[src/rtl/dual_intf_arbiter_if.sv]
// Handshake bundle between two requesters and the shared output port
// of dual_intf_arbiter.
interface dual_intf_arbiter_if #(
    parameter int DW = 32
);
    logic          req0;
    logic [DW-1:0] data0;
    logic          last0;
    logic          gnt0;
    logic          req1;
    logic [DW-1:0] data1;
    logic          last1;
    logic          gnt1;
    logic          out_valid;
    logic [DW-1:0] out_data;
    logic          out_ready;
    logic          out_src;
    logic          busy;

    // Requesters and downstream sink side
    modport master (
        output req0, data0, last0, req1, data1, last1, out_ready,
        input  gnt0, gnt1, out_valid, out_data, out_src, busy
    );

    // Arbiter side
    modport slave (
        input  req0, data0, last0, req1, data1, last1, out_ready,
        output gnt0, gnt1, out_valid, out_data, out_src, busy
    );
endinterface

[src/rtl/dual_intf_arbiter.sv]
// Two-requester burst arbiter onto one shared port. A grant lasts until a
// last beat, MAX_BURST beats, or the owner dropping its request; every
// release passes through IDLE and hands priority to the other requester.
module dual_intf_arbiter #(
    parameter int DW        = 32,
    parameter int MAX_BURST = 4
) (
    input  logic                clk,
    input  logic                rst,
    dual_intf_arbiter_if.slave  bus
);
    localparam int BW = $clog2(MAX_BURST + 1);
    localparam logic [BW-1:0] MAX_CNT = BW'(MAX_BURST);

    typedef enum logic [1:0] {
        IDLE = 2'd0,
        OWN0 = 2'd1,
        OWN1 = 2'd2
    } state_t;

    state_t        state, state_nxt;
    logic          prio, prio_nxt;
    logic [BW-1:0] bcnt, bcnt_nxt;
    logic [BW-1:0] bcnt_inc;

    logic          cur_idx;
    logic          cur_req;
    logic          cur_last;
    logic [DW-1:0] cur_data;
    logic          xfer;

    logic          out_valid_c;
    logic [DW-1:0] out_data_c;
    logic          out_src_c;

    // State, priority pointer and beat counter registers
    always_ff @(posedge clk) begin
        if (rst) begin
            state <= IDLE;
            prio  <= 1'b0;
            bcnt  <= '0;
        end else begin
            state <= state_nxt;
            prio  <= prio_nxt;
            bcnt  <= bcnt_nxt;
        end
    end

    // Next-state, release decisions and shared-port mux
    always_comb begin
        state_nxt   = state;
        prio_nxt    = prio;
        bcnt_nxt    = bcnt;
        bcnt_inc    = bcnt + BW'(1);
        cur_idx     = (state == OWN1);
        cur_req     = cur_idx ? bus.req1  : bus.req0;
        cur_last    = cur_idx ? bus.last1 : bus.last0;
        cur_data    = cur_idx ? bus.data1 : bus.data0;
        xfer        = 1'b0;
        out_valid_c = 1'b0;
        out_data_c  = '0;
        out_src_c   = prio;

        case (state)
            IDLE: begin
                bcnt_nxt = '0;
                if (bus.req0 && bus.req1) begin
                    state_nxt = prio ? OWN1 : OWN0;
                end else if (bus.req0) begin
                    state_nxt = OWN0;
                end else if (bus.req1) begin
                    state_nxt = OWN1;
                end
            end
            OWN0, OWN1: begin
                out_valid_c = cur_req;
                out_data_c  = cur_data;
                out_src_c   = cur_idx;
                xfer        = cur_req && bus.out_ready;
                if (xfer) begin
                    bcnt_nxt = bcnt_inc;
                    if (cur_last || (bcnt_inc == MAX_CNT)) begin
                        state_nxt = IDLE;
                        prio_nxt  = ~cur_idx;
                        bcnt_nxt  = '0;
                    end
                end else if (!cur_req) begin
                    // owner withdrew with no beat accepted: abort the grant
                    state_nxt = IDLE;
                    prio_nxt  = ~cur_idx;
                    bcnt_nxt  = '0;
                end
            end
            default: begin
                state_nxt = IDLE;
                bcnt_nxt  = '0;
            end
        endcase
    end

    assign bus.gnt0      = (state == OWN0);
    assign bus.gnt1      = (state == OWN1);
    assign bus.busy      = (state == OWN0) || (state == OWN1);
    assign bus.out_valid = out_valid_c;
    assign bus.out_data  = out_data_c;
    assign bus.out_src   = out_src_c;
endmodule

[src/flat_wrapper.sv]
// flat-port wrapper written by rule: the top's interface ports become plain ports
module dual_intf_arbiter_flat 
#(
    parameter int DW        = 32,
    parameter int MAX_BURST = 4
)
  (clk, rst, bus_req0, bus_data0, bus_last0, bus_req1, bus_data1, bus_last1, bus_out_ready, bus_gnt0, bus_gnt1, bus_out_valid, bus_out_data, bus_out_src, bus_busy);
  dual_intf_arbiter_if #(.DW(DW)) bus_i ();
  input  logic clk;
  input  logic rst;
  input wire logic [$bits(bus_i.req0)-1:0] bus_req0;
  input wire logic [$bits(bus_i.data0)-1:0] bus_data0;
  input wire logic [$bits(bus_i.last0)-1:0] bus_last0;
  input wire logic [$bits(bus_i.req1)-1:0] bus_req1;
  input wire logic [$bits(bus_i.data1)-1:0] bus_data1;
  input wire logic [$bits(bus_i.last1)-1:0] bus_last1;
  input wire logic [$bits(bus_i.out_ready)-1:0] bus_out_ready;
  output wire logic [$bits(bus_i.gnt0)-1:0] bus_gnt0;
  output wire logic [$bits(bus_i.gnt1)-1:0] bus_gnt1;
  output wire logic [$bits(bus_i.out_valid)-1:0] bus_out_valid;
  output wire logic [$bits(bus_i.out_data)-1:0] bus_out_data;
  output wire logic [$bits(bus_i.out_src)-1:0] bus_out_src;
  output wire logic [$bits(bus_i.busy)-1:0] bus_busy;
  assign bus_i.req0 = bus_req0;
  assign bus_i.data0 = bus_data0;
  assign bus_i.last0 = bus_last0;
  assign bus_i.req1 = bus_req1;
  assign bus_i.data1 = bus_data1;
  assign bus_i.last1 = bus_last1;
  assign bus_i.out_ready = bus_out_ready;
  assign bus_gnt0 = bus_i.gnt0;
  assign bus_gnt1 = bus_i.gnt1;
  assign bus_out_valid = bus_i.out_valid;
  assign bus_out_data = bus_i.out_data;
  assign bus_out_src = bus_i.out_src;
  assign bus_busy = bus_i.busy;
  dual_intf_arbiter #(.DW(DW), .MAX_BURST(MAX_BURST)) u_core (.clk(clk), .rst(rst), .bus(bus_i));
endmodule
[config.mk]
export PLATFORM = asap7
export DESIGN_NAME = dual_intf_arbiter_flat
export DESIGN_NICKNAME = d
export VERILOG_FILES = /design/src/rtl/dual_intf_arbiter_if.sv /design/src/rtl/dual_intf_arbiter.sv /design/src/flat_wrapper.sv
export SDC_FILE = /design/constraint.sdc
export NUM_CORES = 1
export LEC_CHECK = 0
export BUFFER_PORTS_ARGS = -buffer_cell BUFx2_ASAP7_75t_R
export CAP_MARGIN = 10
export CORE_ASPECT_RATIO = 0.7
export CORE_MARGIN = 1
export CORE_UTILIZATION = 36
export CORNER = TC
export DETAILED_ROUTE_END_ITERATION = 16
export PLACE_DENSITY = 0.88
export SLEW_MARGIN = 10
export SYNTH_ARGS = -nofsm -noshare
export SYNTH_HDL_FRONTEND = slang
export SYNTH_SLANG_ARGS = --single-unit
[constraint.sdc]
# times in ps, capacitances in fF
create_clock -name clk -period 260 [get_ports clk]
set_input_delay 39 -clock clk [delete_from_list [all_inputs] [get_ports clk]]
set_output_delay 39 -clock clk [all_outputs]
set_load 5 [all_outputs]
======== After elaboration in Yosys (flattened, before gate mapping) ========
Cells that the tools add are included.
W data, S select, Z words.
storage, ports and cells
  flip-flop bits (word level) ............. 6
  bits in latches ......................... 0
  bits in writable memories ............... 0
  ROM bits ................................ 0
  input port bits ......................... 71
  word-level logic and storage cells ...... 43
  memories ................................ 0
cells by class
  add/sub/neg operators ................... 1
  $mul .................................... 0
  divide/modulo/power cells ............... 0
  $lt $le $gt $ge ......................... 0
  equality and inequality tests ........... 8
  shifts and indexed selects .............. 0
  muxes and demuxes ....................... 20
  bitwise operators ....................... 2
  reductions and logical operators ........ 9
operator list
  kind                   number
  $mux W32               2
  $mux W2                7
  $mux W3                3
  $mux W1                7
  $ne A3 B3 Y1 const B   2
  $reduce_and A3 Y1      2
  $ne A2 B2 Y1 const B   2
  $ne A4 B3 Y1 const B   1
  $pmux W2 S2            1
  $reduce_or A2 Y1       2
  $add A3 B1 Y3 const B  1
  $eq A3 B3 Y1 const B   1
  $eq A2 B1 Y1 const B   1
  $eq A2 B2 Y1 const B   1
  $logic_and A1 B1 Y1    2
  $logic_not A2 Y1       1
  $logic_or A1 B1 Y1     2
  $not A1 Y1             2

======== Longest topological paths before layout ========
Gate-level depths: netlist (run 1).
  depth after elaboration ................. 6
  depth in mapped cells ................... 5

======== Worst setup path after synthesis (run 1) ========
Ideal clock, no wire load.
  kind .................................... register to output
  start ................................... register u_core.state[1]
  end ..................................... output bus_out_data[22]
  arrival time ............................ 194.5 ps
  required time ........................... 221.0 ps
  slack ................................... 26.5 ps
  stages on the path, launching flop included .. 5
  buffers on the path ..................... 1
  path through ............................ DFFHQNx1 -> INVx1 -> AND2x2 -> BUFx3 -> AO22x1
on the way
  longest elaborated chain between the ends .. 3
  elaborated cells on any way between the ends .. 5
RTL lines
  item                                          RTL line                                          text
  start, declared                               dual_intf_arbiter.sv:21                           state_t state, state_nxt;
  start signal, assigned                        dual_intf_arbiter.sv:43                           state <= state_nxt;
  $eq A2 B2 Y1 *                                --
  net bus_gnt1                                  flat_wrapper.sv:19                                output wire logic [$bits(bus_i.gnt1)-1:0] bus_gnt1;
  $mux W32 or $reduce_or A2 Y1 (tied branches)  dual_intf_arbiter.sv:58, dual_intf_arbiter.sv:64
  $mux W32 *                                    dual_intf_arbiter.sv:64                           case (state)
  end, declared                                 flat_wrapper.sv:21                                output wire logic [$bits(bus_i.out_data)-1:0] bus_out_data;
The timed path passes the listed nets; every way through them passes the cells marked *.

======== Final worst setup path (run 1) ========
  start ................................... register u_core.state[1]
  end ..................................... output bus_out_data[25]
on the way
  longest elaborated chain between the ends .. 3
  elaborated cells on any way between the ends .. 5
RTL lines
  item                                          RTL line
  $eq A2 B2 Y1 or $eq A2 B1 Y1 (tied branches)  dual_intf_arbiter.sv:55, dual_intf_arbiter.sv:64
  $mux W32 or $reduce_or A2 Y1 (tied branches)  dual_intf_arbiter.sv:58, dual_intf_arbiter.sv:64
  $mux W32 *                                    dual_intf_arbiter.sv:64
Mark *: on every way between the ends. The rest lies on a longest branch, timed or not.

==> summary.txt, run 1 <==
Hold path
  • Hold/Removal Path Class: in2reg
  • Hold_sp: bus_req1
  • Hold Path End: u_core.state[0]
  • Worst Hold Depth: 3

CTS
  • H-tree depth: 1
  • Worst-case clock buffer depth: 2
  • Cts hold-fix bufs: 0
  • Clock latency on the worst-skew pair: 36 ps
  • Clk sink count: 6
  • Clock tree from TritonCTS: done
  • CTS Buf Count: 3
  • CTS clk-pin slew, worst paths: 14 ps
  • CTS Root Cell: BUFx2

Power and ir drop
  • Internal: about 95 uW
  • Sw Share: 41.8%
  • Gate power share: 67.1%
  • Switching Power: 68.1 uW
  • LEAKAGE: 21.1 nW
  • Worst vdd ir: 1.86 mV
  • Clock share of power: between 10% and 20%
  • Power Density: approximately 7500 nW/um^2
  • Sequential Power Share: 19.3%

Final layout
  • Commonest non-fill, non-tap cell in the layout: BUFx2
  • Synth-to-layout area growth: 81.6%
  • Most frequent cells in the layout: BUFx2 (76), BUFx3 (39), AO22x1 (32)
  • Fin area: around 22 um^2
  • Layout net count: about 280
  • Proportion of layout cells with a drive suffix above 1: between 60% and 70%
  • Diode count: 0

Setup path
  • Crit start category: register
  • Setup CP Type: reg2out
  • Worst path top cell family by delay: flip-flops
  • Worst Path Buf+Inv: 2
  • Reg2Reg Setup Slack: 38 ps
  • Setup crit end kind: output port
  • Worst Path Required: 221 ps
  • CP Cell Sequence: INVx2 -> AND2x6 -> AO22x1 -> BUFx3
  • Max stage delay cell, worst path: DFFHQNx1
  • Worst r2r src: u_core.state[1]
  • R2R depth: 5
  • Critical path data arrival time: about 220 ps
  • Slowest stage delay, CP: 67 ps
  • Max FO, Critical Path: 17
  • Worst R2R End: u_core.state[0]

Global routing
  • Vias in the first global route: around 1500
  • First-pass GRT wire length: 677 um
  • Total grt overflow: 0
  • Largest net degree at the start of global routing: 35
  • Tot GR Track Use: a little under a tenth

STA
  • Highest clock rate: 3.90 GHz
  • RSZ-0062 raised after global routing: yes
  • Final Cycle Share: a little over nine tenths
  • Fin. Hold Viols: 0
  • Final period demand of the worst path: 257 ps
  • Final setup fails: 0
  • Max-slew violations: 0
  • Clock skew: 1.62 ps
  • Worst-margin pin slew: 55.3 ps
  • Slew headroom: just over 80%
  • Setup WS post-layout: 3.46 ps

Die
  • Row cnt: 17
  • I/O pins: 108
  • CORE AREA: between 30 and 40 um^2
  • Die Area: 60.4 um^2
  • Die height: approximately 6.8 um
  • Starting density of the core: 38.1%
  • Die width: just under 9 um

Placed design
  • Cell Area, Placed: roughly 20 um^2
  • GPL Wtd Cong: 0.572
  • Worst slack, placed: 3.46 ps
  • I/O Buffers: 107
  • Post-DP HPWL: between 300 and 400 um

Route
  • Drt first pass iters: 4
  • Total detailed-routing wirelength: 478 um
  • DRC: 0
  • Routed Antenna Nets: 0
  • WL per Instance: 1.99 um
  • Via density per instance: 6.52
  • Iter 0 DRT Violations: 17
  • Vias: 1565

Synthesis
  • Netlist cell types: 27
  • Post-synth net total: 169
  • Avg Inst Size Synth: 0.121 um^2
  • Sequential area share after synthesis: 14.7%
  • Post-Syn Area: 11.9 um^2
  • Ys Warns: 1
  • Seq cells post-synth: 6
  • Mapped Cells: 98

Run status
  • Status: completed

Run
  • Max-cap violations: 0
[worst max-delay path by stage]
| stage | cells past startpoint | endpoint | slack (ps) | from |
|---|---|---|---|---|
| finish | 4 | bus_out_data[25] | 3 | u_core.state[1] |
| global route | 4 | bus_out_data[25] | -1 | u_core.state[1] |
| CTS | 5 | bus_out_src | 0.6 | u_core.state[1] |
| detailed placement | 4 | bus_out_data[11] | 3 | u_core.state[1] |
| global placement | 4 | bus_out_data[8] | 6 | u_core.state[1] |
| floorplan | 4 | bus_out_data[22] | 26 | u_core.state[1] |
[cells in the mapped netlist]
master	number	share of area, %
AO22x1	32	35
INVx1	10	3.7
BUFx2	6	3.7
DFFHQNx1	6	15
OA211x2	5	4.9
OA21x2	5	4.3
NOR2x1	4	2.9
AND4x1	3	2.6
BUFx3	3	2.2
NAND2x1	3	2.2
AND2x2	2	1.5
AND3x1	2	1.5
AO21x1	2	1.5
OR3x1	2	1.5
AND4x2	1	0.98
AND5x1	1	0.98
AO211x2	1	2.0
AO31x2	1	2.0
AO32x1	1	0.98
AOI21x1	1	0.98
AOI221x1	1	1.7
BUFx6f	1	1.2
MAJx2	1	1.1
NOR3x1	1	1.3
OA22x2	1	1.2
OA31x2	1	1.8
XOR2x2	1	1.3
[per-stage QoR]
step	util (%)	TNS [ps]	hold WS (ps)	power, mW	std cells
after floorplan	-	0	51.0	0.0941	98
after global placement	65.1	0	73.9	0.131	234
after detailed placement	65.1	0	72.6	0.131	234
after CTS	67.2	0	33.1	0.156	239
after global routing	69.2	-2.93	32.7	0.167	240
final	69.2	0	33.8	0.163	240
[repair_timing]
| item | in CTS | in global routing |
|---|---|---|
| pin swaps | 1 | 1 |
| gates cloned | 1 | 0 |
| endpoints found under the setup margin | 34 | 34 |
| gates resized for setup | 6 | 35 |
| setup buffers | 1 | 2 |
[power groups by stage]
stage	logic, mW	registers (mW)	clock network, mW
after floorplan	0.0622	0.0319	0
after global routing	0.112	0.0315	0.0234
after detailed placement	0.0993	0.0320	0
after CTS	0.103	0.0315	0.0220
after global placement	0.0991	0.0321	0
final	0.109	0.0315	0.0220
[cell type report]
type | instances | area (um^2)
Fill cell | 177 | 9.62
Multi-Input combinational cell | 73 | 9.17
Timing Repair Buffer | 114 | 9.03
Sequential cell | 6 | 1.75
Tap cell | 34 | 0.991
Inverter | 10 | 0.452
Clock buffer | 3 | 0.219
[worst reg2reg max path, delay by kind of cell (launching register included)]
family	cells	stage delay (ps)
and+or+nand+nor	2	66
buffers and inverters	2	50
AOI/OAI and AO/OA	1	36
DFF	1	66
[kinds of logic (layout without fill, tap and decap cells)]
| family | Yosys count | after routing | share of synthesized area (%) |
|---|---|---|---|
| buf+inv | 20 | 127 | 10.8 |
| flops | 6 | 6 | 14.7 |
| simple gates | 19 | 20 | 15.4 |
| fa+ha+maj | 1 | 1 | 1.10 |
| compound gates | 51 | 51 | 56.6 |
| xor+xnor | 1 | 1 | 1.35 |
[state kept, by name, indices dropped and copies added, names as in the netlist]
name / count
u_core.prio: 1
u_core.bcnt: 3
u_core.state: 2
[metal layers]
layer  routed length [um]  global-route usage (%)
M2                    161                    18.9
M3                    184                    15.0
M4                     75                    5.49
M5                     56                    5.56
M6                      0                       0
M7                      0                       0
No activity file was read; power rests on OpenSTA's default activity.
==> inputs of run 2 (changes only) <==
CELL_PAD_IN_SITES_DETAIL_PLACEMENT = 1   (was not set)
CELL_PAD_IN_SITES_GLOBAL_PLACEMENT = 2   (was not set)
CORE_UTILIZATION = 17   (was 36)
GPL_TIMING_DRIVEN = 0   (was not set)
PLACE_DENSITY = 0.86   (was 0.88)
==> summary.txt, run 2 (synthesis results as in run 1) <==
Run status
  • Status: finished, violations left
  • Failing checks: setup timing

STA
  • Setup WS post-layout: -4.88 ps
  • Final Cycle Share: 102%
  • Slew headroom: between 80% and 90%
  • Final setup fails: 29
  • RSZ-0062 raised after global routing: yes
  • Clock skew: around 1.8 ps
  • Highest clock rate: about 3.8 GHz
  • Fin. Hold Viols: 0
  • Worst-margin pin slew: 57.3 ps
  • Worst hold slack: 33.0 ps
  • Final period demand of the worst path: about 260 ps
  • Max-slew violations: 0

CTS
  • CTS clk-pin slew, worst paths: 14 ps
  • Clk sink count: 6
  • CTS Buf Count: 3
  • Worst-case clock buffer depth: 2
  • Clock tree from TritonCTS: done
  • CTS Root Cell: BUFx2
  • Clock latency on the worst-skew pair: 36 ps
  • Cts hold-fix bufs: 0
  • H-tree depth: 1

Die
  • Die Area: ~110 um^2
  • Die width: 12.0 um
  • Starting density of the core: 17.7%
  • CORE AREA: 67.1 um^2
  • Die height: 9.00 um
  • I/O pins: around 110
  • Row cnt: 25

Route
  • Drt first pass iters: 4
  • DRC: 0
  • Via density per instance: 5.97
  • Iter 0 DRT Violations: 22
  • Vias: 1624
  • Total detailed-routing wirelength: 579 um
  • Routed Antenna Nets: 0
  • WL per Instance: 2.13 um
  • M4 WL: 73 um
  • WL M2: between 200 and 250 um
  • DR WL M3: 220 um

Global routing
  • Largest net degree at the start of global routing: 11
  • Vias in the first global route: 1655
  • First-pass GRT wire length: 851 um
  • Tot GR Track Use: 6.21%
  • Total grt overflow: 0

Final layout
  • Diode count: 0
  • Largest register by flop count: u_core.bcnt
  • FILL cells: 434
  • Proportion of layout cells with a drive suffix above 1: 83.3%
  • Most frequent cells in the layout: BUFx2 (79), BUFx6f (42), AO22x2 (29)
  • Final non-filler cell total: 272
  • Commonest non-fill, non-tap cell in the layout: BUFx2
  • Layout net count: 295
  • Fin area: 26.2 um^2
  • Synth-to-layout area growth: 120%
  • Biggest regs: u_core.bcnt: 3 flops, u_core.state: 2 flops, u_core.prio: 1 flops
  • Max FFs per register: 3

Power and ir drop
  • Gate power share: 72.8%
  • Sequential Power Share: 16.1%
  • Switching Power: approximately 76 uW
  • Clock share of power: approximately 11%
  • Sw Share: 38.8%
  • Internal: between 100 and 150 uW
  • LEAKAGE: 31.5 nW
  • Power Density: 7500 nW/um^2
  • Worst vdd ir: 1.47 mV

Setup path
  • Max FO, Critical Path: 6
  • Worst Path Required: 221 ps
  • Reg2Reg Setup Slack: about 13 ps
  • Setup crit end kind: output port
  • Setup CP Type: reg2out
  • Critical path data arrival time: 226 ps
  • Crit start category: register

Run
  • Max-cap violations: 0

Placed design
  • I/O Buffers: 106
  • Post-DP HPWL: approximately 450 um
  • # placed instances: 254
  • GPL Wtd Cong: 0.509
  • Cell Area, Placed: 21.1 um^2

Hold path
  • Hold/Removal Path Class: in2reg
## run 2: repair_timing
action	in CTS	in global routing
endpoints found under the setup margin	35	31
pin swaps	0	4
setup buffers	7	5
gates cloned	3	1
resized for setup	90	63
## run 2: cell type report
class	instances	area [um^2]	share of cell area (%)
flip-flops and latches	6	1.75	6.68
well taps	50	1.46	5.56
repair buffers	121	11.6	44.5
inverters	10	0.467	1.78
plain buffers	9	1.15	4.40
multi-input cells	73	9.51	36.3
clock buffers	3	0.219	0.835
## run 2: critical path, cell delays in order (launching register included)
cell	delay, ps
DFFHQNx1	64
BUFx6f	27
AND2x4	26
BUFx6f	23
AO22x2	28
BUFx6f	20
## run 2: worst paths after layout
check             startpoint              end  cells after the start
max          u_core.state[0]  bus_out_data[2]                      5
max reg2reg  u_core.state[0]  u_core.state[0]                      7
min                 bus_req1  u_core.state[0]                      3
min reg2reg   u_core.bcnt[2]   u_core.bcnt[2]                      2
## run 2: routing by layer
metal	GRT usage, %	up-vias	part of all wire (%)
M7	0	-	0
M6	0	0	0
M5	2.01	0	6.2
M4	3.43	44	13
M3	10.3	131	38
M2	14.6	813	43
M1	-	636	-
## run 2: power by group through the flow
stage	combinational, mW	clock (mW)	sequential, mW
after global placement	0.101	0	0.0321
after detailed placement	0.102	0	0.0321
after global routing	0.148	0.0232	0.0316
after floorplan	0.0622	0	0.0319
after CTS	0.125	0.0221	0.0315
final	0.143	0.0219	0.0316
## run 2: stage by stage
step	setup TNS (ps)	power [mW]	setup WS [ps]	utilization, %
after floorplan	0	0.0941	26.5	-
after global placement	0	0.134	1.09	31.4
after detailed placement	-4.32	0.134	-1.89	31.4
after CTS	-77.6	0.179	-4.54	35.9
after global routing	-290	0.203	-11.5	39.1
final	-95.1	0.197	-4.88	39.1
==> inputs of run 3 (changes only) <==
CTS_BUF_LIST = BUFx8_ASAP7_75t_R BUFx16f_ASAP7_75t_R   (was not set)
==> summary.txt, run 3 (synthesis results as in run 1) <==
CTS
  • CTS clk-pin slew, worst paths: around 9.6 ps
  • CTS Root Cell: BUFx8
  • Clock tree from TritonCTS: done
  • Clk sink count: 6
  • CTS Buf Count: 3
  • Clock latency on the worst-skew pair: 41 ps
  • H-tree depth: 1
  • Worst-case clock buffer depth: 2

Setup path
  • Setup crit end kind: output port
  • Crit start category: register
  • Max FO, Critical Path: 6
  • Worst R2R End: u_core.state[0]
  • Critical path data arrival time: ~230 ps
  • Worst Path Required: 221 ps
  • Worst r2r src: u_core.state[0]
  • Setup CP Type: reg2out
  • R2R depth: 7
  • Reg2Reg Setup Slack: around 11 ps

Final layout
  • Fin area: 26.2 um^2
  • Biggest regs: u_core.bcnt: 3 flops, u_core.state: 2 flops, u_core.prio: 1 flops
  • Largest register by flop count: u_core.bcnt
  • Commonest non-fill, non-tap cell in the layout: BUFx2
  • Layout Utilization: 39.1%
  • Final non-filler cell total: 269
  • Proportion of layout cells with a drive suffix above 1: 83.1%
  • Max FFs per register: 3
  • Most frequent cells in the layout: BUFx2 (75), BUFx6f (41), AO22x2 (29)
  • Diode count: 0
  • Synth-to-layout area growth: 120%
  • Layout net count: 292

Placed design
  • Cell Area, Placed: 21.1 um^2
  • GPL Wtd Cong: 0.509
  • # placed instances: 254
  • I/O Buffers: 106
  • Post-DP HPWL: 447 um

Route
  • Iter 0 DRT Violations: 16
  • Via density per instance: 6.01
  • Total detailed-routing wirelength: 588 um
  • Drt first pass iters: 4
  • WL per Instance: between 2 and 2.5 um
  • DRC: 0
  • Vias: around 1600
  • Routed Antenna Nets: 0

Die
  • Row cnt: 25
  • Die height: 9.00 um
  • Die Area: 108 um^2
  • I/O pins: ~110
  • CORE AREA: 67.1 um^2
  • Die width: 12.0 um
  • Starting density of the core: between 15 and 20%

STA
  • Final setup TNS: -233 ps
  • Worst-margin pin slew: 56.6 ps
  • Final Cycle Share: 104%
  • Final period demand of the worst path: 270 ps
  • Setup WS post-layout: -9.99 ps
  • Worst hold slack: ~29 ps
  • Slew headroom: between 80 and 90%
  • Highest clock rate: 3.70 GHz
  • Clock skew: about 0.75 ps
  • Final setup fails: 30
  • Max-slew violations: 0
  • Fin. Hold Viols: 0
  • RSZ-0062 raised after global routing: yes

Power and ir drop
  • Worst vdd ir: 2.07 mV
  • Power Density: 8530 nW/um^2
  • LEAKAGE: 31.5 nW

Global routing
  • Largest net degree at the start of global routing: 11
  • First-pass GRT wire length: 890 um
  • Tot GR Track Use: 6.62%
  • Total grt overflow: 0
  • Vias in the first global route: 1676

Hold path
  • Hold Path End: u_core.state[0]
  • Worst Hold Depth: 3
  • Hold/Removal Path Class: in2reg
  • Hold_sp: bus_req1

Run status
  • Status: finished, violations left
  • Failing checks: setup timing

Run
  • Max-cap violations: 0
[run 3: cell count changes in the layout (fill, tap and decap cells not counted), sizes merged]
| cell | change |
|---|---|
| BUF | -3 |
[run 3: layout make-up]
class	instances	area, um^2
clock buffer	3	0.525
multi-input combinational	73	9.51
tap	50	1.46
fill	423	40.9
inverter	10	0.467
timing repair buffer	118	11.3
sequential	6	1.75
buffer	9	1.15
[run 3: power breakdown]
group	internal (mW)	total [mW]	switching (mW)
sequential	0.0300	0.0317	0.00175
combinational	0.0771	0.141	0.0640
clock	0.0388	0.0505	0.0116
total	0.146	0.223	0.0774
[run 3: worst max-delay path: stages (launching register included)]
cell,delay [ps]
DFFHQNx1,62
BUFx6f,27
AND2x4,26
BUFx6f,22
AO22x2,28
BUFx6f,20
[run 3: worst max-delay path by stage]
stage                               start                to  slack (ps)
final                     u_core.state[0]   bus_out_data[8]         -10
after global routing      u_core.state[0]   bus_out_data[8]         -17
after CTS                 u_core.state[0]   bus_out_data[4]          -7
after detailed placement  u_core.state[1]   bus_out_data[4]          -2
after global placement    u_core.state[1]   bus_out_data[4]           1
after floorplan           u_core.state[1]  bus_out_data[22]          26
[run 3: metal layers]
metal / global-route usage, % / up-vias / routed length, um
M1: - / 630 / -
M2: 15.4 / 811 / 253
M3: 10.9 / 127 / 220
M4: 3.43 / 49 / 72
M5: 2.69 / 0 / 40
M6: 0 / 0 / 0
M7: 0 / - / 0
[run 3: what timing repair did]
action / CTS / global route
setup buffers: 8 / 1
resized for setup: 153 / 1
setup endpoints to repair: 35 / 32
hold buffers: 0 / 0
pin swaps: 3 / 4
gates cloned: 4 / 0
[run 3: stage by stage]
| step | setup slack, ps | power (mW) |
|---|---|---|
| 2_1_floorplan | 26.5 | 0.0941 |
| 3_3_place_gp | 1.09 | 0.134 |
| 3_5_place_dp | -1.89 | 0.134 |
| 4_1_cts | -7.49 | 0.223 |
| 5_1_grt | -16.6 | 0.231 |
| 6_report | -9.99 | 0.223 |
